==> src/rtl/soft_i2c_pkg.sv <==
// Shared encodings for the soft I2C target: FSM states, ACK/NACK levels, default address.
package soft_i2c_pkg;

    typedef enum logic [3:0] {
        ST_IDLE      = 4'd0,
        ST_ADDR      = 4'd1,
        ST_ADDR_ACK  = 4'd2,
        ST_PTR       = 4'd3,
        ST_PTR_ACK   = 4'd4,
        ST_WDATA     = 4'd5,
        ST_WDATA_ACK = 4'd6,
        ST_RDATA     = 4'd7,
        ST_RDATA_ACK = 4'd8,
        ST_IGNORE    = 4'd9
    } slv_state_e;

    localparam logic       I2C_ACK            = 1'b0;
    localparam logic       I2C_NACK           = 1'b1;
    localparam logic [6:0] DEFAULT_SLAVE_ADDR = 7'h66;
    localparam logic [2:0] BIT_MSB            = 3'd7;

    function automatic logic addr_match(input logic [7:0] addr_byte, input logic [6:0] dev_addr);
        return (addr_byte[7:1] == dev_addr);
    endfunction

endpackage

==> src/rtl/i2c_bus_sampler.sv <==
// SCL/SDA synchronizers, optional 3-sample deglitch (`define SOFT_I2C_SLAVE_GLITCH_FILTER_EN),
// and registered edge / START / STOP detection.
module i2c_bus_sampler #(
    parameter int SYNC_STAGES = 2
) (
    input  logic clk_i,
    input  logic rst_ni,
    input  logic scl_i,
    input  logic sda_i,
    output logic scl_lvl_o,
    output logic sda_lvl_o,
    output logic scl_rise_o,
    output logic scl_fall_o,
    output logic start_o,
    output logic stop_o
);

    logic [SYNC_STAGES-1:0] scl_sync_q;
    logic [SYNC_STAGES-1:0] sda_sync_q;
    logic                   scl_raw_s;
    logic                   sda_raw_s;
    logic                   scl_lvl_s;
    logic                   sda_lvl_s;
    logic                   scl_prev_q;
    logic                   sda_prev_q;
    logic                   scl_rise_q;
    logic                   scl_fall_q;
    logic                   start_q;
    logic                   stop_q;
    logic                   scl_q;
    logic                   sda_q;

    // Idle bus level is high, so synchronizers reset to 1 to avoid a false event.
    always_ff @(posedge clk_i or negedge rst_ni) begin
        if (!rst_ni) begin
            scl_sync_q <= '1;
            sda_sync_q <= '1;
        end else begin
            scl_sync_q <= {scl_sync_q[SYNC_STAGES-2:0], scl_i};
            sda_sync_q <= {sda_sync_q[SYNC_STAGES-2:0], sda_i};
        end
    end

    assign scl_raw_s = scl_sync_q[SYNC_STAGES-1];
    assign sda_raw_s = sda_sync_q[SYNC_STAGES-1];

`ifdef SOFT_I2C_SLAVE_GLITCH_FILTER_EN
    logic [1:0] scl_hist_q;
    logic [1:0] sda_hist_q;
    logic       scl_filt_q;
    logic       sda_filt_q;

    // Filtered level follows the input only when the current and two previous samples agree.
    always_ff @(posedge clk_i or negedge rst_ni) begin
        if (!rst_ni) begin
            scl_hist_q <= 2'b11;
            sda_hist_q <= 2'b11;
            scl_filt_q <= 1'b1;
            sda_filt_q <= 1'b1;
        end else begin
            scl_hist_q <= {scl_hist_q[0], scl_raw_s};
            sda_hist_q <= {sda_hist_q[0], sda_raw_s};
            scl_filt_q <= scl_lvl_s;
            sda_filt_q <= sda_lvl_s;
        end
    end

    assign scl_lvl_s = (scl_hist_q == {2{scl_raw_s}}) ? scl_raw_s : scl_filt_q;
    assign sda_lvl_s = (sda_hist_q == {2{sda_raw_s}}) ? sda_raw_s : sda_filt_q;
`else
    assign scl_lvl_s = scl_raw_s;
    assign sda_lvl_s = sda_raw_s;
`endif

    // Edge and bus-condition detection against one registered copy of each line.
    always_ff @(posedge clk_i or negedge rst_ni) begin
        if (!rst_ni) begin
            scl_prev_q <= 1'b1;
            sda_prev_q <= 1'b1;
            scl_rise_q <= 1'b0;
            scl_fall_q <= 1'b0;
            start_q    <= 1'b0;
            stop_q     <= 1'b0;
            scl_q      <= 1'b1;
            sda_q      <= 1'b1;
        end else begin
            scl_prev_q <= scl_lvl_s;
            sda_prev_q <= sda_lvl_s;
            scl_rise_q <= scl_lvl_s & ~scl_prev_q;
            scl_fall_q <= ~scl_lvl_s & scl_prev_q;
            start_q    <= scl_lvl_s & scl_prev_q & sda_prev_q & ~sda_lvl_s;
            stop_q     <= scl_lvl_s & scl_prev_q & ~sda_prev_q & sda_lvl_s;
            scl_q      <= scl_lvl_s;
            sda_q      <= sda_lvl_s;
        end
    end

    assign scl_lvl_o  = scl_q;
    assign sda_lvl_o  = sda_q;
    assign scl_rise_o = scl_rise_q;
    assign scl_fall_o = scl_fall_q;
    assign start_o    = start_q;
    assign stop_o     = stop_q;

endmodule

==> src/rtl/soft_i2c_slave.sv <==
// I2C target serving a byte-wide register file: pointer write, then data write or read with
// auto-increment. Input deglitching is selected by `define SOFT_I2C_SLAVE_GLITCH_FILTER_EN.
module soft_i2c_slave
    import soft_i2c_pkg::*;
#(
    parameter logic [6:0] SLAVE_ADDR  = DEFAULT_SLAVE_ADDR,
    parameter int         NUM_REGS    = 16,
    parameter int         SYNC_STAGES = 2,
    localparam int        AW          = $clog2(NUM_REGS)
) (
    input  logic          clk_i,
    input  logic          rst_ni,
    input  logic          scl_i,
    input  logic          sda_i,
    output logic          sda_o,
    output logic          sda_oe_o,
    output logic          wr_strobe_o,
    output logic [AW-1:0] wr_addr_o,
    output logic [7:0]    wr_data_o,
    output logic          busy_o
);

    slv_state_e    state_q;
    logic [2:0]    bit_cnt_q;
    logic          byte_done_q;
    logic [7:0]    shift_q;
    logic          rw_q;
    logic          master_ack_q;
    logic [AW-1:0] ptr_q;
    logic [7:0]    regs_q [NUM_REGS];
    logic          sda_oe_q;
    logic          busy_q;
    logic          wr_strobe_q;
    logic [AW-1:0] wr_addr_q;
    logic [7:0]    wr_data_q;

    logic          scl_lvl_s;
    logic          sda_lvl_s;
    logic          scl_rise_s;
    logic          scl_fall_s;
    logic          start_s;
    logic          stop_s;
    logic [AW-1:0] ptr_inc_s;
    logic [7:0]    rd_byte_s;

    i2c_bus_sampler #(
        .SYNC_STAGES (SYNC_STAGES)
    ) u_sampler (
        .clk_i      (clk_i),
        .rst_ni     (rst_ni),
        .scl_i      (scl_i),
        .sda_i      (sda_i),
        .scl_lvl_o  (scl_lvl_s),
        .sda_lvl_o  (sda_lvl_s),
        .scl_rise_o (scl_rise_s),
        .scl_fall_o (scl_fall_s),
        .start_o    (start_s),
        .stop_o     (stop_s)
    );

    assign ptr_inc_s = ptr_q + AW'(1'b1);
    assign rd_byte_s = regs_q[ptr_q];

    // Protocol FSM: bits sampled on SCL rise, SDA only changed on SCL fall; START/STOP win.
    always_ff @(posedge clk_i or negedge rst_ni) begin
        if (!rst_ni) begin
            state_q      <= ST_IDLE;
            bit_cnt_q    <= BIT_MSB;
            byte_done_q  <= 1'b0;
            shift_q      <= 8'h00;
            rw_q         <= 1'b0;
            master_ack_q <= I2C_NACK;
            ptr_q        <= '0;
            sda_oe_q     <= 1'b0;
            busy_q       <= 1'b0;
            wr_strobe_q  <= 1'b0;
            wr_addr_q    <= '0;
            wr_data_q    <= 8'h00;
            for (int i = 0; i < NUM_REGS; i++) begin
                regs_q[i] <= 8'h00;
            end
        end else begin
            wr_strobe_q <= 1'b0;
            if (stop_s) begin
                state_q  <= ST_IDLE;
                sda_oe_q <= 1'b0;
                busy_q   <= 1'b0;
            end else if (start_s) begin
                state_q     <= ST_ADDR;
                bit_cnt_q   <= BIT_MSB;
                byte_done_q <= 1'b0;
                sda_oe_q    <= 1'b0;
                busy_q      <= 1'b0;
            end else if (scl_rise_s && scl_lvl_s) begin
                case (state_q)
                    ST_ADDR, ST_PTR, ST_WDATA: begin
                        shift_q     <= {shift_q[6:0], sda_lvl_s};
                        byte_done_q <= (bit_cnt_q == 3'd0);
                        bit_cnt_q   <= bit_cnt_q - 3'd1;
                    end
                    ST_RDATA: begin
                        byte_done_q <= (bit_cnt_q == 3'd0);
                        bit_cnt_q   <= bit_cnt_q - 3'd1;
                    end
                    ST_RDATA_ACK: begin
                        master_ack_q <= sda_lvl_s;
                        if (sda_lvl_s == I2C_ACK) begin
                            ptr_q <= ptr_inc_s;
                        end
                    end
                    default: begin
                    end
                endcase
            end else if (scl_fall_s) begin
                case (state_q)
                    ST_ADDR: begin
                        if (byte_done_q) begin
                            byte_done_q <= 1'b0;
                            bit_cnt_q   <= BIT_MSB;
                            if (addr_match(shift_q, SLAVE_ADDR)) begin
                                rw_q     <= shift_q[0];
                                sda_oe_q <= 1'b1;
                                busy_q   <= 1'b1;
                                state_q  <= ST_ADDR_ACK;
                            end else begin
                                sda_oe_q <= 1'b0;
                                state_q  <= ST_IGNORE;
                            end
                        end
                    end
                    ST_ADDR_ACK: begin
                        bit_cnt_q   <= BIT_MSB;
                        byte_done_q <= 1'b0;
                        if (rw_q) begin
                            shift_q  <= rd_byte_s;
                            sda_oe_q <= ~rd_byte_s[7];
                            state_q  <= ST_RDATA;
                        end else begin
                            sda_oe_q <= 1'b0;
                            state_q  <= ST_PTR;
                        end
                    end
                    ST_PTR: begin
                        if (byte_done_q) begin
                            byte_done_q <= 1'b0;
                            bit_cnt_q   <= BIT_MSB;
                            ptr_q       <= shift_q[AW-1:0];
                            sda_oe_q    <= 1'b1;
                            state_q     <= ST_PTR_ACK;
                        end
                    end
                    ST_WDATA: begin
                        if (byte_done_q) begin
                            byte_done_q   <= 1'b0;
                            bit_cnt_q     <= BIT_MSB;
                            regs_q[ptr_q] <= shift_q;
                            wr_strobe_q   <= 1'b1;
                            wr_addr_q     <= ptr_q;
                            wr_data_q     <= shift_q;
                            ptr_q         <= ptr_inc_s;
                            sda_oe_q      <= 1'b1;
                            state_q       <= ST_WDATA_ACK;
                        end
                    end
                    ST_PTR_ACK, ST_WDATA_ACK: begin
                        sda_oe_q <= 1'b0;
                        state_q  <= ST_WDATA;
                    end
                    ST_RDATA: begin
                        if (byte_done_q) begin
                            byte_done_q  <= 1'b0;
                            sda_oe_q     <= 1'b0;
                            master_ack_q <= I2C_NACK;
                            state_q      <= ST_RDATA_ACK;
                        end else begin
                            shift_q  <= {shift_q[6:0], 1'b0};
                            sda_oe_q <= ~shift_q[6];
                        end
                    end
                    ST_RDATA_ACK: begin
                        // Pointer was already advanced on the ACK rise, so this loads the next byte.
                        if (master_ack_q == I2C_ACK) begin
                            bit_cnt_q <= BIT_MSB;
                            shift_q   <= rd_byte_s;
                            sda_oe_q  <= ~rd_byte_s[7];
                            state_q   <= ST_RDATA;
                        end else begin
                            sda_oe_q <= 1'b0;
                            state_q  <= ST_IGNORE;
                        end
                    end
                    default: begin
                    end
                endcase
            end
        end
    end

    assign sda_o       = 1'b0;
    assign sda_oe_o    = sda_oe_q;
    assign wr_strobe_o = wr_strobe_q;
    assign wr_addr_o   = wr_addr_q;
    assign wr_data_o   = wr_data_q;
    assign busy_o      = busy_q;

endmodule

==> config.mk <==
export PLATFORM = ihp-sg13g2
export DESIGN_NAME = soft_i2c_slave
export DESIGN_NICKNAME = d
export VERILOG_FILES = /design/src/rtl/soft_i2c_pkg.sv /design/src/rtl/i2c_bus_sampler.sv /design/src/rtl/soft_i2c_slave.sv
export SDC_FILE = /design/constraint.sdc
export NUM_CORES = 1
export LEC_CHECK = 0
export BUFFER_PORTS_ARGS = -buffer_cell sg13g2_buf_2
export CORE_AREA = 20 20 183 186
export CTS_CLUSTER_DIAMETER = 120
export CTS_CLUSTER_SIZE = 4
export DETAILED_ROUTE_END_ITERATION = 8
export DIE_AREA = 0 0 203 206
export PLACE_DENSITY = 0.8
export SYNTH_ARGS = -nofsm -noshare
export SYNTH_HDL_FRONTEND = slang
export SYNTH_SLANG_ARGS = --single-unit
==> constraint.sdc <==
create_clock -name clk_i -period 1.4 [get_ports clk_i]
set_clock_uncertainty 0.05 [all_clocks]
set_input_delay 0.07 -clock clk_i [delete_from_list [all_inputs] [get_ports clk_i]]
set_output_delay 0.07 -clock clk_i [all_outputs]
set_load 0.02 [all_outputs]
==> ihp-sg13g2_excerpts/config.mk <==
# Excerpt of ihp-sg13g2/config.mk
# The design's config.mk overrides what is set with ?=.
export DONT_USE_CELLS += \
sg13g2_lgcp_1 \
sg13g2_sighold \
sg13g2_slgcp_1 \
sg13g2_dfrbp_2
export MIN_ROUTING_LAYER    ?= Metal2
export MAX_ROUTING_LAYER    ?= Metal5
==> ihp-sg13g2_excerpts/tech.lef <==
# Excerpt of ihp-sg13g2/lef/sg13g2_tech.lef
LAYER Metal1
  TYPE ROUTING ;
  DIRECTION HORIZONTAL ;
  PITCH 0.42 ;
  WIDTH 0.16 ;
END Metal1
LAYER Metal2
  TYPE ROUTING ;
  DIRECTION VERTICAL ;
  PITCH 0.48 ;
  WIDTH 0.20 ;
END Metal2
LAYER Metal3
  TYPE ROUTING ;
  DIRECTION HORIZONTAL ;
  PITCH 0.42 ;
  WIDTH 0.20 ;
END Metal3
LAYER Metal4
  TYPE ROUTING ;
  DIRECTION VERTICAL ;
  PITCH 0.48 ;
  WIDTH 0.20 ;
END Metal4
LAYER Metal5
  TYPE ROUTING ;
  DIRECTION HORIZONTAL ;
  PITCH 0.42 ;
  WIDTH 0.20 ;
END Metal5
# Excerpt of ihp-sg13g2/lef/sg13g2_stdcell.lef
SITE CoreSite
  CLASS CORE ;
  SIZE 0.48 BY 3.78 ;
END CoreSite
==> ihp-sg13g2_excerpts/setRC.tcl <==
# Excerpt of ihp-sg13g2/setRC.tcl
# kohm/um and pF/um, for estimates until the routed wires are extracted.
set_layer_rc -layer Metal2 -resistance 2.53519E-03 -capacitance 1.69121E-04
set_layer_rc -layer Metal3 -resistance 1.54329E-03 -capacitance 1.82832E-04
set_layer_rc -layer Metal4 -resistance 6.31424E-04 -capacitance 1.66454E-04
set_layer_rc -layer Metal5 -resistance 6.84051E-04 -capacitance 8.57431E-05
set_wire_rc -signal -resistance 2.07259E-03 -capacitance 1.73072E-04
set_wire_rc -clock -resistance 2.48603E-03 -capacitance 1.44812E-04
==> ihp-sg13g2_excerpts/cells.lib <==
/* An excerpt, not the whole library; the values are those that the flow read. Cells: for some kinds
   of gate, the type with the most total area after synthesis of the first run. Some cells of the
   worst setup path after layout of the first run are included. Delay tables are given for some arcs
   of that path, cut to the rows and columns near its slews and loads. Where several tables fit an
   arc's edges, the slowest sets its delay; tables that set no delay on this path are left out.
   Everything else is left out. */
/* ihp-sg13g2/lib/sg13g2_stdcell_typ_1p20V_25C.lib */
library (sg13g2_stdcell_typ_1p20V_25C) {
  delay_model : table_lookup;
  capacitive_load_unit (1,pf);
  leakage_power_unit : "1pW";
  time_unit : "1ns";
  voltage_unit : "1V";
  nom_temperature : 25;
  nom_voltage : 1.2;
  operating_conditions (sg13g2_stdcell_typ_1p20V_25C) {
    process : 1;
    temperature : 25;
    voltage : 1.2;
  }
  lu_table_template (TIMING_DELAY_7x7ds1) {
    variable_1 : input_net_transition;
    variable_2 : total_output_net_capacitance;
  }
  cell (sg13g2_a21o_1) {
    area : 12.7008;
    pin (X) {
      direction : "output";
      function : "((A1*A2)+B1)";
      max_capacitance : 0.3;
      timing () {
        related_pin : "A2";
        timing_sense : positive_unate;
        timing_type : combinational;
        when : "!B1";
        cell_fall (TIMING_DELAY_7x7ds1) {
          index_1 ("0.0186, 0.0966, 0.174");
          index_2 ("0.001, 0.0234, 0.039");
          values ( \
            "0.100553, 0.165033, 0.201213", \
            "0.131804, 0.196942, 0.23306", \
            "0.153553, 0.220067, 0.256482" \
          );
        }
      }
    }
    pin (A1) {
      direction : "input";
      capacitance : 0.00271758;
    }
    pin (A2) {
      direction : "input";
      capacitance : 0.00280734;
    }
    pin (B1) {
      direction : "input";
      capacitance : 0.00263163;
    }
  }
  cell (sg13g2_and3_2) {
    area : 12.7008;
    pin (X) {
      direction : "output";
      function : "(A*B*C)";
      max_capacitance : 0.6;
      timing () {
        related_pin : "B";
        timing_sense : positive_unate;
        timing_type : combinational;
        cell_fall (TIMING_DELAY_7x7ds1) {
          index_1 ("0.0186, 0.0966");
          index_2 ("0.001, 0.0468");
          values ( \
            "0.078297, 0.144475", \
            "0.118345, 0.185315" \
          );
        }
      }
    }
    pin (A) {
      direction : "input";
      capacitance : 0.00255446;
    }
    pin (B) {
      direction : "input";
      capacitance : 0.00252396;
    }
    pin (C) {
      direction : "input";
      capacitance : 0.00252784;
    }
  }
  cell (sg13g2_buf_2) {
    area : 9.072;
    pin (X) {
      direction : "output";
      function : "A";
      max_capacitance : 0.6;
      timing () {
        related_pin : "A";
        timing_sense : positive_unate;
        timing_type : combinational;
        cell_rise (TIMING_DELAY_7x7ds1) {
          index_1 ("0.174, 0.3294");
          index_2 ("0.001, 0.0468");
          values ( \
            "0.117733, 0.190429", \
            "0.152792, 0.229717" \
          );
        }
        cell_fall (TIMING_DELAY_7x7ds1) {
          index_1 ("0.0186, 0.0966, 0.174");
          index_2 ("0.001, 0.0468");
          values ( \
            "0.0610477, 0.122568", \
            "0.0973287, 0.160149", \
            "0.121182, 0.185907" \
          );
        }
      }
    }
    pin (A) {
      direction : "input";
      capacitance : 0.00261926;
    }
  }
  cell (sg13g2_buf_4) {
    area : 14.5152;
    cell_leakage_power : 337.354;
    pin (X) {
      direction : "output";
      function : "A";
      max_capacitance : 1.2;
    }
    pin (A) {
      direction : "input";
      capacitance : 0.00370215;
    }
  }
  cell (sg13g2_dfrbpq_1) {
    area : 48.9888;
    cell_leakage_power : 510.516;
    pin (Q) {
      direction : "output";
      function : "IQ";
      max_capacitance : 0.3;
      timing () {
        related_pin : "CLK";
        timing_sense : non_unate;
        timing_type : rising_edge;
        cell_fall (TIMING_DELAY_7x7ds1) {
          index_1 ("0.0186, 0.0966");
          index_2 ("0.001, 0.0234");
          values ( \
            "0.154285, 0.209118", \
            "0.191894, 0.246853" \
          );
        }
      }
    }
    pin (CLK) {
      direction : "input";
      capacitance : 0.00276968;
    }
    pin (D) {
      direction : "input";
      capacitance : 0.00141962;
    }
    pin (RESET_B) {
      direction : "input";
      capacitance : 0.00508666;
    }
    ff (IQ,IQN) {
      clear : "RESET_B'";
      clocked_on : "CLK";
      next_state : "D";
    }
  }
  cell (sg13g2_mux2_1) {
    area : 18.144;
    cell_leakage_power : 246.339;
    pin (X) {
      direction : "output";
      function : "(!S*A0)+(S*A1)";
      max_capacitance : 0.3;
    }
    pin (A0) {
      direction : "input";
      capacitance : 0.00278055;
    }
    pin (A1) {
      direction : "input";
      capacitance : 0.00288461;
    }
    pin (S) {
      direction : "input";
      capacitance : 0.00505031;
    }
  }
  cell (sg13g2_nor2_1) {
    area : 7.2576;
    pin (Y) {
      direction : "output";
      function : "!(A+B)";
      max_capacitance : 0.3;
      timing () {
        related_pin : "B";
        timing_sense : negative_unate;
        timing_type : combinational;
        cell_fall (TIMING_DELAY_7x7ds1) {
          index_1 ("0.0186, 0.0966");
          index_2 ("0.001, 0.0234");
          values ( \
            "0.0219387, 0.0737406", \
            "0.0431965, 0.119781" \
          );
        }
      }
    }
    pin (A) {
      direction : "input";
      capacitance : 0.00304068;
    }
    pin (B) {
      direction : "input";
      capacitance : 0.00291906;
    }
  }
  cell (sg13g2_or3_1) {
    area : 12.7008;
    pin (X) {
      direction : "output";
      function : "(A+B+C)";
      max_capacitance : 0.3;
      timing () {
        related_pin : "B";
        timing_sense : positive_unate;
        timing_type : combinational;
        cell_fall (TIMING_DELAY_7x7ds1) {
          index_1 ("0.0186, 0.0966");
          index_2 ("0.001, 0.0234");
          values ( \
            "0.128107, 0.203094", \
            "0.156272, 0.231527" \
          );
        }
      }
    }
    pin (A) {
      direction : "input";
      capacitance : 0.00259423;
    }
    pin (B) {
      direction : "input";
      capacitance : 0.00252763;
    }
    pin (C) {
      direction : "input";
      capacitance : 0.00240308;
    }
  }
}
# After elaboration in Yosys (flattened, before gate mapping)
# Cells that the tools add are included.
[totals]
reg_bits = 175
mem_bits_ro = 0
out_inout_bits = 16
mem_count = 0
latch_bits = 0
in_bits = 4
ram_bits = 0
elab_cells = 187
[op_classes]
div_mod_pow = 0
reduce_logical = 32
bitwise = 17
magnitude_cmp = 2
n_shift = 0
mux = 72
n_mul = 0
n_eq_ne = 26
addsub = 2
[op_table]
columns = ["op", "n"]
rows = [
  ["bitwise mux 128 bit", 1],
  ["2-to-1 mux 8 bit", 9],
  ["2-to-1 mux 4 bit", 16],
  ["binary-select mux 8 bit (select 4 bit)", 1],
  ["demux 8 bit (select 4 bit)", 1],
  ["2-to-1 mux 1 bit", 32],
  ["one-hot mux 4 bit (7 select lines)", 1],
  ["one-hot mux 8 bit (3 select lines)", 1],
  ["2-to-1 mux 3 bit", 7],
  ["nonzero test 3 bit", 7],
  ["AND reduction 6 bit", 3],
  ["== test 4 x 3 -> 1 bit (second input constant)", 4],
  ["!= test 4 x 2 -> 1 bit (second input constant)", 4],
  ["AND reduction 8 bit", 2],
  ["!= test 3 bit (second input constant)", 5],
  ["AND reduction 7 bit", 2],
  ["AND reduction 5 bit", 2],
  ["NOT 1 bit", 9],
  ["one-hot mux 3 bit (3 select lines)", 1],
  ["nonzero test 9 bit", 1],
  ["== test 4 x 2 -> 1 bit (second input constant)", 2],
  ["!= test 4 x 1 -> 1 bit (second input constant)", 2],
  ["one-hot mux 4 bit (2 select lines)", 1],
  ["nonzero test 8 bit", 1],
  ["25 further kinds", 36],
]

# Longest topological paths before layout
# Gate-level depths: netlist of the first run.
[logic_depth]
word_depth = 11
ltp_mapped = 8
mapped_depth_nobuf = 5

# Hierarchy
# Synthesis of the first run repeated with hierarchy kept, for this count alone.
[unflattened]
hier_cells = 721
hier_area_um2 = 15901.1
[modules_own_cells]
columns = ["module", "n_inst", "area_per_inst_um2", "seq_area_each_um2", "cells_each"]
rows = [
  ["soft_i2c_slave", 1, 15318.7, 8083.2, 702],
  ["i2c_bus_sampler", 1, 582.4, 489.9, 19],
]

# Worst setup path before layout of the first run
# OpenSTA, ideal clock, no wires.
[synth_path]
kind = "reg2reg"
startpoint = "register ptr_q[0]"
endpoint = "register shift_q[6]"
setup_time_ns = 0.122
period_less_slack_ns = 1.282
arrival_ns = 1.110
path_stages_with_launch = 8
setup_slack_ns = 0.118
required_ns = 1.228
n_path_buf = 3
cell_sequence = "dfrbpq_1 buf_1 buf_4 buf_2 mux4_1 a22oi_1 nand3_1 mux2_1"
[synth_between]
elab_chain_len = 8
elab_cells_between_ends = 9
classes_between = "8 x mux; 1 x bitwise"
[synth_rtl]
columns = ["element", "line", "rtl"]
rows = [
  ["start, declared", "soft_i2c_slave.sv:29", "logic [AW-1:0] ptr_q;"],
  ["start signal, assigned", "soft_i2c_slave.sv:108", "ptr_q <= ptr_inc_s;"],
  ["start signal, assigned", "soft_i2c_slave.sv:147", "ptr_q <= shift_q[AW-1:0];"],
  ["start signal, assigned", "soft_i2c_slave.sv:160", "ptr_q <= ptr_inc_s;"],
  ["NOT 4 -> 5 bit (not written as such) (*)", "soft_i2c_slave.sv:62", "assign rd_byte_s = regs_q[ptr_q];"],
  ["binary-select mux 8 bit (select 4 bit) (*)", "soft_i2c_slave.sv:62", ""],
  ["2-to-1 mux 8 bit (not written as such) (*) (2 in series)", "soft_i2c_slave.sv:62", ""],
  ["2-to-1 mux 8 bit, on equally long branches", "soft_i2c_slave.sv:182, soft_i2c_slave.sv:134", ""],
  ["one-hot mux 8 bit (3 select lines) (*)", "soft_i2c_slave.sv:115", "case (state_q)"],
  ["2-to-1 mux 8 bit (*)", "soft_i2c_slave.sv:114", "end else if (scl_fall_s) begin"],
  ["2-to-1 mux 8 bit (*)", "soft_i2c_slave.sv:94", "end else if (scl_rise_s && scl_lvl_s) begin"],
  ["end signal, assigned", "soft_i2c_slave.sv:97", "shift_q <= {shift_q[6:0], sda_lvl_s};"],
  ["end signal, assigned", "soft_i2c_slave.sv:176", "shift_q <= {shift_q[6:0], 1'b0};"],
  ["end signal, assigned", "soft_i2c_slave.sv:184", "shift_q <= rd_byte_s;"],
  ["end, declared", "soft_i2c_slave.sv:26", "logic [7:0] shift_q;"],
]
# Mark *: on every way between the ends. The rest lies on a longest branch, timed or not. The select of a mux whose other input is x is not followed.
# A chain may end at the register's enable or synchronous reset.

# Final worst setup path of the first run
[layout_path]
startpoint = "register state_q[2]"
endpoint = "register state_q[3]"
[layout_between]
elab_chain_len = 7
elab_cells_between_ends = 20
classes_between = "12 x eq/ne; 5 x mux; 3 x reduce/logical"
[layout_rtl]
columns = ["element", "line", "rtl"]
rows = [
  ["start, declared", "soft_i2c_slave.sv:23", "slv_state_e state_q;"],
  ["start signal, assigned", "soft_i2c_slave.sv:67", "state_q <= ST_IDLE;"],
  ["start signal, assigned", "soft_i2c_slave.sv:85", "state_q <= ST_IDLE;"],
  ["start signal, assigned", "soft_i2c_slave.sv:89", "state_q <= ST_ADDR;"],
  ["== test 4 x 3 -> 1 bit", "soft_i2c_slave.sv:115", ""],
  ["OR reduction 2 bit", "soft_i2c_slave.sv:115", ""],
  ["one-hot mux 4 bit (7 select lines)", "soft_i2c_slave.sv:115", ""],
  ["2-to-1 mux 4 bit", "soft_i2c_slave.sv:114", ""],
  ["2-to-1 mux 4 bit", "soft_i2c_slave.sv:94", ""],
  ["2-to-1 mux 4 bit", "soft_i2c_slave.sv:88", "end else if (start_s) begin"],
  ["2-to-1 mux 4 bit", "soft_i2c_slave.sv:84", "if (stop_s) begin"],
]
# Several ways; a longest one is shown, not always the timed one. The select of a mux whose other input is x is not followed.

# Cells and area after synthesis of the first run, for the excerpt's cell types
[synth_cell_usage]
columns = ["lib_cell", "n", "total_area_um2"]
rows = [
  ["dfrbpq_1", 175, 8573.0],
  ["mux2_1", 196, 3556.2],
  ["buf_4", 20, 290.3],
  ["buf_2", 16, 145.2],
  ["nor2_1", 19, 137.9],
  ["a21o_1", 3, 38.1],
  ["and3_2", 1, 12.7],
  ["or3_1", 1, 12.7],
  ["other types (25)", 249, 2931.5],
  ["total", 680, 15697.6],
]

# Worst setup path after layout of the first run, arc by arc
# Extracted parasitics: loads include the wires, and delays are computed at the effective capacitance, not at the whole load.
[layout_path_start]
kind = "reg2reg"
launch_clk_at_ns = 0.3722
[layout_path_arcs]
columns = ["lib_cell", "pins", "edges", "input_wire_delay_ns", "input_transition_ns", "load_pF", "arc_delay_ns", "out_arrival_ns"]
rows = [
  ["dfrbpq_1", "CLK to Q", "rise to fall", 0.0000, 0.0286, 0.0076, 0.1753, 0.5475],
  ["buf_2", "A to X", "fall to fall", 0.0001, 0.0324, 0.0420, 0.1224, 0.6700],
  ["buf_4", "A to X", "fall to fall", 0.0005, 0.0764, 0.0342, 0.1132, 0.7837],
  ["or3_1", "B to X", "fall to fall", 0.0006, 0.0408, 0.0082, 0.1602, 0.9444],
  ["and3_2", "B to X", "fall to fall", 0.0001, 0.0482, 0.0201, 0.1210, 1.0655],
  ["a221oi_1", "A1 to Y", "fall to rise", 0.0004, 0.0466, 0.0103, 0.2005, 1.2663],
  ["buf_2", "A to X", "rise to rise", 0.0002, 0.1897, 0.0177, 0.1478, 1.4143],
  ["nor2_1", "B to Y", "rise to fall", 0.0002, 0.0516, 0.0093, 0.0539, 1.4684],
  ["a21o_1", "A2 to X", "fall to fall", 0.0002, 0.0640, 0.0114, 0.1486, 1.6172],
]
[layout_path_end]
arrival_ns = 1.6175
required_ns = 1.6007
setup_slack_ns = -0.0168

==> reports/results.tsv, run 1 <==
metric	value	unit
run_status	finished, violations left	
failed_checks	max-fanout violations, negative setup slack	
place_inst	770	
cts_tree	done	
grt_start_max_net_pins	17	
fin_crit_sh	1.01	
utilization	0.695	
p_leak	666	nW
place.port_buffers	18	
insertion_delay	0.37	ns
mapped_cell_area	0.0157	mm2
power_frac_clock	0.347	
endpoint_kind	register	
combinationalPowerShare	0.164	
synthDominantCellAreaShare	0.546	
tap-cell-count	0	
final_antenna_diode_count	0	
drt-wirelength-per-cell	35.4	um
area_growth_syn_to_layout	17.0	%
drt_iter0_drc	514	
syn_area_per_cell	23.1	um2
total_count_of_hold_check_failures_in_the_final_report	0	
p_switching	2.96	mW
shortest_clock_period_the_worst_path_allows_after_layout	1.42	ns
antenna_violating_nets_post_route	0	
route.metal3.wl	12600	um
cts_buffers	49	
synth.top_cells.by_area	dfrbpq_1, mux2_1, mux4_1	
mostFrequentLayoutCells	mux2_1, dfrbpq_1, buf_1	
root_buf_cell	buf_8	
setup_viol	3	
grt_setup_unrepaired	yes	
worstSetupPathType	reg -> reg	
max_freq	0.706	GHz
clockBufferDepth	3	
ys_seq_area_frac	0.546	
worstPathArrival	1.62	ns
p_int	11.6	mW
i_o_pins	20	
critPathLaunchType	register	
yosysUniqueCellTypes	33	
grt_pass1_wl	45200	um
most_common_cell_after_layout_fill_and_taps_aside	mux2_1	
synthesis.nets	684	
worstPathRequired	1.60	ns
timing_max_transition_violations_final	0	
antenna_found_initial	0	
dr_wl_metal4	1900	um
wirelength	30400	um
nNetsFinal	848	
initial_core_utilization	0.594	
grt_usage	0.0940	
ys_warn_count	1	
power.density	793	mW/mm2
max-slew-margin-rel	0.858	
finalWeightedCongestion	0.507	
post_synth_top_area_cell	dfrbpq_1	
drive_gt1_frac	0.166	
seqPwrFrac	0.489	
cts_htree_levels	5	
route.vias.total	6265	
drv_fanout	1	
final.setup.worst_slack	-0.0168	ns
clkSinkCount	175	
dieWidth	203	um
drc_errors	0	
post_synth_inst_count	680	
first_pass_iters	4	
first_global_vias	6231	
die_area	0.0418	mm2
timing.critical_path.fanout_max	8	
hpwlAfterDp	20900	um
hp-class	in -> async	
dominantRegCellSynth	dfrbpq_1	
route.layer.metal2.wl	15700	um
overflow	0	
worst_ir_drop_vdd	0.00747	V
core_area	0.0264	mm2
switching_share	0.203	
number_of_cell_rows	43	
clkSlewWorstSetupHoldPaths	0.03	ns
die_y	206	um
totalNegativeSetupSlack	-0.0281	ns
number_of_maximum_capacitance_violations	0	
synth-seq-cells	175	
worst-slew-pin-transition	0.355	ns
routed.top_layer	Metal5	
layout.cells.non_filler	857	
drt-vias-per-instance	7.31	
[power groups by stage]
stage               registers, mW  clock network [mW]  logic (mW)
floorplan                    7.12                   0        1.61
global placement             7.17                   0        2.09
detailed placement           7.18                   0        2.16
CTS                          7.12                5.08        2.21
global route                 7.13                5.29        2.52
finish                       7.12                5.06        2.40
[kinds of logic after synthesis]
group	after synthesis	share of synthesized area
compound gates	65	0.0438
other cells	1	0.000462
mux	218	0.280
flops	175	0.546
simple gates	127	0.0744
xor+xnor	2	0.00185
buf+inv	92	0.0534
[state kept, by name, indices dropped and copies added (netlist names), 2 cells and up]
signal	count
wr_addr_o	4
shift_q	8
u_sampler.sda_sync_q	2
regs_q	128
state_q	4
ptr_q	4
wr_data_o	8
u_sampler.scl_sync_q	2
bit_cnt_q	3
[metal layers]
metal | GRT usage | vias to the layer above
Metal1 | - | 2974
Metal2 | 0.245 | 2979
Metal3 | 0.142 | 300
Metal4 | 0.00182 | 12
Metal5 | 0 | -
[worst max-delay path: stages (launching register included)]
cell	delay [ns]
dfrbpq_1	0.18
buf_2	0.12
buf_4	0.11
or3_1	0.16
and3_2	0.12
a221oi_1	0.20
buf_2	0.15
nor2_1	0.05
a21o_1	0.15
[synth_stat cells (all sizes together) (2+ instances only)]
cell type / n
nand2b: 10
buf: 72
and3: 2
or2: 3
mux2: 196
inv: 20
a21oi: 18
nor3: 4
nor2: 21
dfrbpq: 175
nand2: 19
nand4: 12
nand3b: 5
a21o: 3
a22oi: 15
o21ai: 20
nor4: 5
a221oi: 9
mux4: 22
and2: 5
nand3: 27
nor2b: 9
or4: 4
[final timing paths]
| path | startpoint | endpoint | slack, ns | cells after the start |
|---|---|---|---|---|
| setup / recovery | state_q[2]$_DFFE_PN0P_ | state_q[3]$_DFFE_PN0P_ | -0.02 | 8 |
| hold / removal | rst_ni | regs_q[114]$_DFFE_PN0P_ | 0.04 | 2 |
| setup reg to reg | state_q[2]$_DFFE_PN0P_ | state_q[3]$_DFFE_PN0P_ | -0.02 | 8 |
| hold reg to reg | u_sampler.sda_sync_q[0]$_DFF_PN1_ | u_sampler.sda_sync_q[1]$_DFF_PN1_ | 0.15 | 0 |
| max in group asynchronous | rst_ni | wr_addr_o[2]$_DFFE_PN0P_ | 0.82 | 3 |
| min in group clk_i | scl_i | u_sampler.scl_sync_q[0]$_DFF_PN1_ | 0.12 | 3 |
[per-stage QoR]
stage / cell area [um2] / setup WS (ns) / hold slack [ns] / power (mW)
2_1_floorplan: 15700 / 0.118 / 0.0708 / 8.72
3_3_place_gp: 16400 / -0.0206 / 0.129 / 9.26
3_5_place_dp: 16400 / -0.0649 / 0.129 / 9.33
4_1_cts: 18100 / 0.00353 / 0.0348 / 14.4
5_1_grt: 18400 / -0.0948 / 0.0441 / 15.0
6_report: 18400 / -0.0168 / 0.0382 / 14.6
[cell type report]
type                            count  area (um2)
Multi-Input combinational cell    412        6320
Fill cell                        1042        8080
Sequential cell                   175        8580
Tie cell                            1        7.26
Timing Repair Buffer              185        1770
Clock inverter                     15        81.6
Inverter                           20         109
Clock buffer                       49        1500
[timing repair]
item                       4_1_cts  5_1_grt
gates resized for setup          7       36
hold endpoints to repair         2        0
setup buffers                    7       14
setup endpoints to repair       83      143
hold buffers                     2        0
pin swaps                        3        8
Note: power is estimated with default switching activity, not from simulation.
==> inputs of run 2 (changes only) <==
Settings changed: CORE_AREA 20 20 183 186 to 20 20 220 223, DIE_AREA 0 0 203 206 to 0 0 240 243, PLACE_DENSITY 0.8 to unset, PLACE_DENSITY_LB_ADDON set to 0.08, SLEW_MARGIN set to 20.
==> reports/results.tsv, run 2 (same netlist as run 1, synthesis figures left out) <==
metric	value	unit	change
critical_path.reg2reg.startpoint	state_q[0]$_DFFE_PN0P_		
final_antenna_diode_count	0		unchanged
clkSinkCount	175		unchanged
first_global_vias	6311		+1.3%
cts_htree_levels	5		unchanged
min_path_cells	3		
utilization	0.468		-0.226
cts_buffers	49		unchanged
max-slew-margin-rel	0.894		+0.0351
grt_pass1_wl	46500	um	+2.8%
top_register	regs_q		
drive_gt1_frac	0.188		+0.0220
shortest_clock_period_the_worst_path_allows_after_layout	1.39	ns	-0.0284 ns
number_of_maximum_capacitance_violations	0		unchanged
metal4_usage	0.00158		-0.000233
cts_tree	done		
grt_use_metal3	0.116		-0.0261
overflow	0		unchanged
i_o_pins	20		unchanged
critPathLaunchType	register		
worst_ir_drop_vdd	0.0140	V	+88%
dieWidth	240	um	+18%
clkSlewWorstSetupHoldPaths	0.03	ns	about the same
hp-class	in -> reg		
finalWeightedCongestion	0.492		-2.8%
antenna_violating_nets_post_route	0		unchanged
dpl-instance-area	0.0164	mm2	+0.23%
max_freq	0.720	GHz	+2.0%
largest_register_ffs	128		unchanged
first_pass_iters	4		unchanged
setup_viol	0		-3
core_area	0.0392	mm2	+48%
place_inst	763		-0.91%
drt-wirelength-per-cell	35.9	um	+1.3%
number_of_cell_rows	52		+21%
drt-vias-per-instance	6.93		-5.2%
hold_start	scl_i		
drt_iter0_drc	340		-34%
die_y	243	um	+18%
wirelength	30400	um	+0.14%
clockBufferDepth	3		unchanged
initial_core_utilization	0.400		-0.194
drc_errors	0		unchanged
worstPathArrival	1.59	ns	-0.03 ns
timing_max_transition_violations_final	0		unchanged
total_count_of_hold_check_failures_in_the_final_report	0		unchanged
grt_start_max_net_pins	17		unchanged
tap-cell-count	0		unchanged
globalRoute.busiestLayer	Metal2		
fin_crit_sh	0.992		-0.0203
worst-slew-pin-transition	0.267	ns	-0.0881 ns
power.density	791	mW/mm2	-0.25%
die_area	0.0583	mm2	+39%
p_leak	1440	nW	+120%
endpoint_kind	register		
place.port_buffers	18		unchanged
nNetsFinal	838		-1.2%
antenna_found_initial	0		unchanged
total_power_draw	14.6	mW	-0.18%
rr_worst_depth	7		-1
root_buf_cell	buf_8		
timing.critical_path.fanout_max	7		-1
insertion_delay	0.37	ns	about the same
mostFrequentLayoutCells	mux2_1, dfrbpq_1, buf_1		
drv_fanout	1		unchanged
failed_checks	max-fanout violations		
layout.cells.non_filler	847		-1.2%
worstPathRequired	1.60	ns	about the same
area_growth_syn_to_layout	17.1	%	about the same
grt_setup_unrepaired	yes		
route.vias.total	5870		-6.3%
most_common_cell_after_layout_fill_and_taps_aside	mux2_1		
metal2_usage	0.169		-0.0762
crit_start	state_q[0]$_DFFE_PN0P_		
hpwlAfterDp	22500	um	+7.4%
grt_usage	0.0700		-0.0239
worstSetupPathType	reg -> reg		
finish.instance_area	0.0184	mm2	about the same
run_status	finished, violations left		
[run 2: final cells by class]
cell class	instances	area (um2)
repair buffers	175	1760
flip-flops and latches	175	8580
clock buffers	49	1500
multi-input cells	412	6340
inverters	20	111
fillers	2194	20900
tie cells	1	7.26
clock inverters	15	81.6
[run 2: power breakdown]
part           switching (mW)  internal (mW)
Clock                    1.66           3.42
Combinational            1.18           1.19
Sequential             0.0988           7.00
[run 2: critical path, cell delays in order (launching register included)]
cell and delay [ns]:
dfrbpq_2 0.19, nand3b_1 0.14, nor2_2 0.09, and3_2 0.23, buf_8 0.11, nand3_1 0.15, buf_2 0.16, mux2_1 0.14
[run 2: metrics by stage]
| stage | hold WS (ns) | TNS (ns) | setup slack [ns] |
|---|---|---|---|
| 3_5_place_dp | 0.134 | -0.715 | -0.0517 |
| 6_report | 0.123 | 0 | 0.0116 |
| 4_1_cts | 0.0974 | 0 | 0.00324 |
| 5_1_grt | 0.0984 | -2.75 | -0.0661 |
| 2_1_floorplan | 0.0708 | 0 | 0.118 |
| 3_3_place_gp | 0.132 | -0.0464 | -0.0102 |
[run 2: worst paths after layout]
| path | slack [ns] | end |
|---|---|---|
| worst max-delay path | 0.01 | regs_q[125]$_DFFE_PN0P_ |
| worst min-delay path | 0.12 | u_sampler.scl_sync_q[0]$_DFF_PN1_ |
| worst max register to register | 0.01 | regs_q[125]$_DFFE_PN0P_ |
| worst min register to register | 0.14 | u_sampler.sda_sync_q[1]$_DFF_PN1_ |
| max in group asynchronous | 0.55 | wr_data_o[0]$_DFFE_PN0P_ |
| min in group asynchronous | 0.35 | wr_data_o[2]$_DFFE_PN0P_ |
[run 2: routing by layer]
| layer | wire (um) | up-vias |
|---|---|---|
| Metal2 | 15800 | 2812 |
| Metal1 | - | 2946 |
| Metal3 | 14000 | 106 |
| Metal4 | 576 | 6 |
| Metal5 | 30 | - |
[run 2: what timing repair did]
item	CTS	global route
endpoints found under the hold margin	5	0
hold buffers	3	0
resized for setup	5	35
pin swaps	3	9
gates cloned	0	0
endpoints found under the setup margin	43	134
setup buffers	4	14
==> inputs of run 3 (changes only) <==
Settings changed: PLACE_DENSITY_LB_ADDON 0.08 to 0.12.
==> reports/results.tsv, run 3 (same netlist as run 1, synthesis figures left out) <==
metric	value	unit	change
top_register	regs_q		
p_switching	2.89	mW	-1.7%
shortest_clock_period_the_worst_path_allows_after_layout	1.38	ns	-0.00844 ns
critical-path-slowest-cell	and3_2		
first_pass_iters	4		unchanged
place_inst	777		+1.8%
insertion_delay	0.37	ns	about the same
timing_max_transition_violations_final	0		unchanged
setup_viol	0		unchanged
power.density	787	mW/mm2	-0.56%
worstSetupPathType	reg -> reg		
p_leak	1430	nW	-0.27%
p_int	11.6	mW	+0.18%
number_of_cell_rows	52		unchanged
overflow	0		unchanged
worstPathRequired	1.60	ns	about the same
drc_errors	0		unchanged
route.layer.metal2.wl	16300	um	+3.0%
max_freq	0.725	GHz	+0.61%
grt_usage	0.0714		+0.00140
core_area	0.0392	mm2	unchanged
clockBufferDepth	3		unchanged
place.port_buffers	18		unchanged
worst-slew-pin-transition	0.412	ns	+0.145 ns
layout.cells.non_filler	856		+1.1%
run_status	finished, violations left		
clkSinkCount	175		unchanged
drt-vias-per-instance	6.97		+0.58%
root_buf_cell	buf_8		
crit_start	state_q[3]$_DFFE_PN0P_		
path_depth	9		+2
dpl-instance-area	0.0165	mm2	+0.64%
dr_wl_metal4	894	um	+55%
drive_gt1_frac	0.165		-0.0230
grt_setup_unrepaired	yes		
cp_common_cell	buf_2		
first_global_vias	6449		+2.2%
mostFrequentLayoutCells	mux2_1, dfrbpq_1, buf_1		
nNetsFinal	847		+1.1%
worstPathArrival	1.58	ns	about the same
crit_path_buf_inv_count	4		+2
rr_worst_depth	9		+2
clkSlewWorstSetupHoldPaths	0.03	ns	about the same
drt_iter0_drc	279		-18%
critPathLaunchType	register		
total_power_draw	14.5	mW	-0.20%
hp-class	in -> reg		
dieWidth	240	um	unchanged
drv_fanout	1		unchanged
cts_htree_levels	5		unchanged
route.vias.total	5967		+1.7%
grt_pass1_wl	47600	um	+2.3%
max-slew-margin-rel	0.836		-0.0578
cts_tree	done		
power_frac_clock	0.347		-0.002
grt_start_max_net_pins	17		unchanged
seqPwrFrac	0.490		+0.002
total_count_of_hold_check_failures_in_the_final_report	0		unchanged
critical_path.reg2reg.startpoint	state_q[3]$_DFFE_PN0P_		
place_worst_setup_slack	-0.0198	ns	+0.0320 ns
failed_checks	max-fanout violations		
timing.critical_path.fanout_max	8		+1
cts_buffers	49		unchanged
most_common_cell_after_layout_fill_and_taps_aside	mux2_1		
fin_crit_sh	0.986		-0.00603
combinationalPowerShare	0.163		about the same
slowest_delay	0.21	ns	-0.02 ns
tap-cell-count	0		unchanged
number_of_maximum_capacitance_violations	0		unchanged
regToRegSetupSlack	0.02	ns	about the same
finish.instance_area	0.0185	mm2	+0.37%
wirelength	30700	um	+1.0%
endpoint_kind	register		
critPathCapture	regs_q[75]$_DFFE_PN0P_		
finalWeightedCongestion	0.486		-1.4%
hpwlAfterDp	22600	um	+0.46%
initial_core_utilization	0.400		unchanged
cell_type_group_with_the_largest_total_delay_on_the_critical_path	simple AND/OR/NAND/NOR gates		
route.metal3.wl	13600	um	-3.2%
final_antenna_diode_count	0		unchanged
timing.rr.end	regs_q[75]$_DFFE_PN0P_		
i_o_pins	20		unchanged
antenna_found_initial	0		unchanged
die_y	243	um	unchanged
switching_share	0.199		-0.00302
largest_register_ffs	128		unchanged
crit_chain	nand3b_1, nor2_2, and3_2, buf_8, buf_16, nand3_1, buf_2, buf_2, mux2_1		
worst_ir_drop_vdd	0.0155	V	+10%
drt-wirelength-per-cell	35.9	um	about the same
antenna_violating_nets_post_route	0		unchanged
die_area	0.0583	mm2	unchanged
area_growth_syn_to_layout	17.6	%	
final.setup.worst_slack	0.0201	ns	+0.00844 ns
-- run 3: cell count changes in the layout (fill, tap and decap cells not counted), sizes merged --
cell  previous run  this run
buf            221       230
-- run 3: timing repair --
action,CTS,global route
pin swaps,4,9
setup buffers,5,8
gates cloned,0,0
setup endpoints to repair,12,125
hold buffers,3,0
hold endpoints to repair,3,0
gates resized for setup,5,30
-- run 3: final cells by class --
cell class              instances  area, um2
clock buffers                  49       1500
tie cells                       1       7.26
fillers                      2179      20800
repair buffers                184       1860
multi-input cells             412       6310
flip-flops and latches        175       8580
inverters                      20        109
clock inverters                15       81.6
-- run 3: worst register-to-register path, stage by stage, from the launching register on --
cell and delay (ns):
dfrbpq_1 0.18, nand3b_1 0.14, nor2_2 0.10, and3_2 0.21, buf_8 0.10, buf_16 0.07, nand3_1 0.08, buf_2 0.12
buf_2 0.10, mux2_1 0.13
-- run 3: how the worst min path moves through the flow --
stage,startpoint,end,cells after the start
floorplan,scl_i,u_sampler.scl_sync_q[0]$_DFF_PN1_,1
global route,scl_i,u_sampler.scl_sync_q[0]$_DFF_PN1_,3
CTS,scl_i,u_sampler.scl_sync_q[0]$_DFF_PN1_,3
global placement,scl_i,u_sampler.scl_sync_q[0]$_DFF_PN1_,2
finish,sda_i,u_sampler.sda_sync_q[0]$_DFF_PN1_,3
detailed placement,scl_i,u_sampler.scl_sync_q[0]$_DFF_PN1_,2
-- run 3: stage by stage --
step / TNS, ns / hold WS, ns / util
2_1_floorplan: 0 / 0.0708 / -
4_1_cts: 0 / 0.0971 / 0.465
3_3_place_gp: -0.190 / 0.132 / 0.421
6_report: 0 / 0.123 / 0.470
3_5_place_dp: -0.0831 / 0.129 / 0.421
5_1_grt: -2.33 / 0.101 / 0.470
-- run 3: layer usage --
metal,share of wire,GRT usage,vias up
Metal2,0.53,0.181,2866
Metal5,0,0,-
Metal3,0.44,0.113,142
Metal1,-,-,2959
Metal4,0.029,0,0
-- run 3: power groups by stage --
stage	sequential, mW	clock, mW	combinational, mW
3_5_place_dp	7.17	0	2.24
3_3_place_gp	7.17	0	2.22
5_1_grt	7.13	5.31	2.54
6_report	7.12	5.04	2.36
4_1_cts	7.12	5.10	2.26
2_1_floorplan	7.12	0	1.61
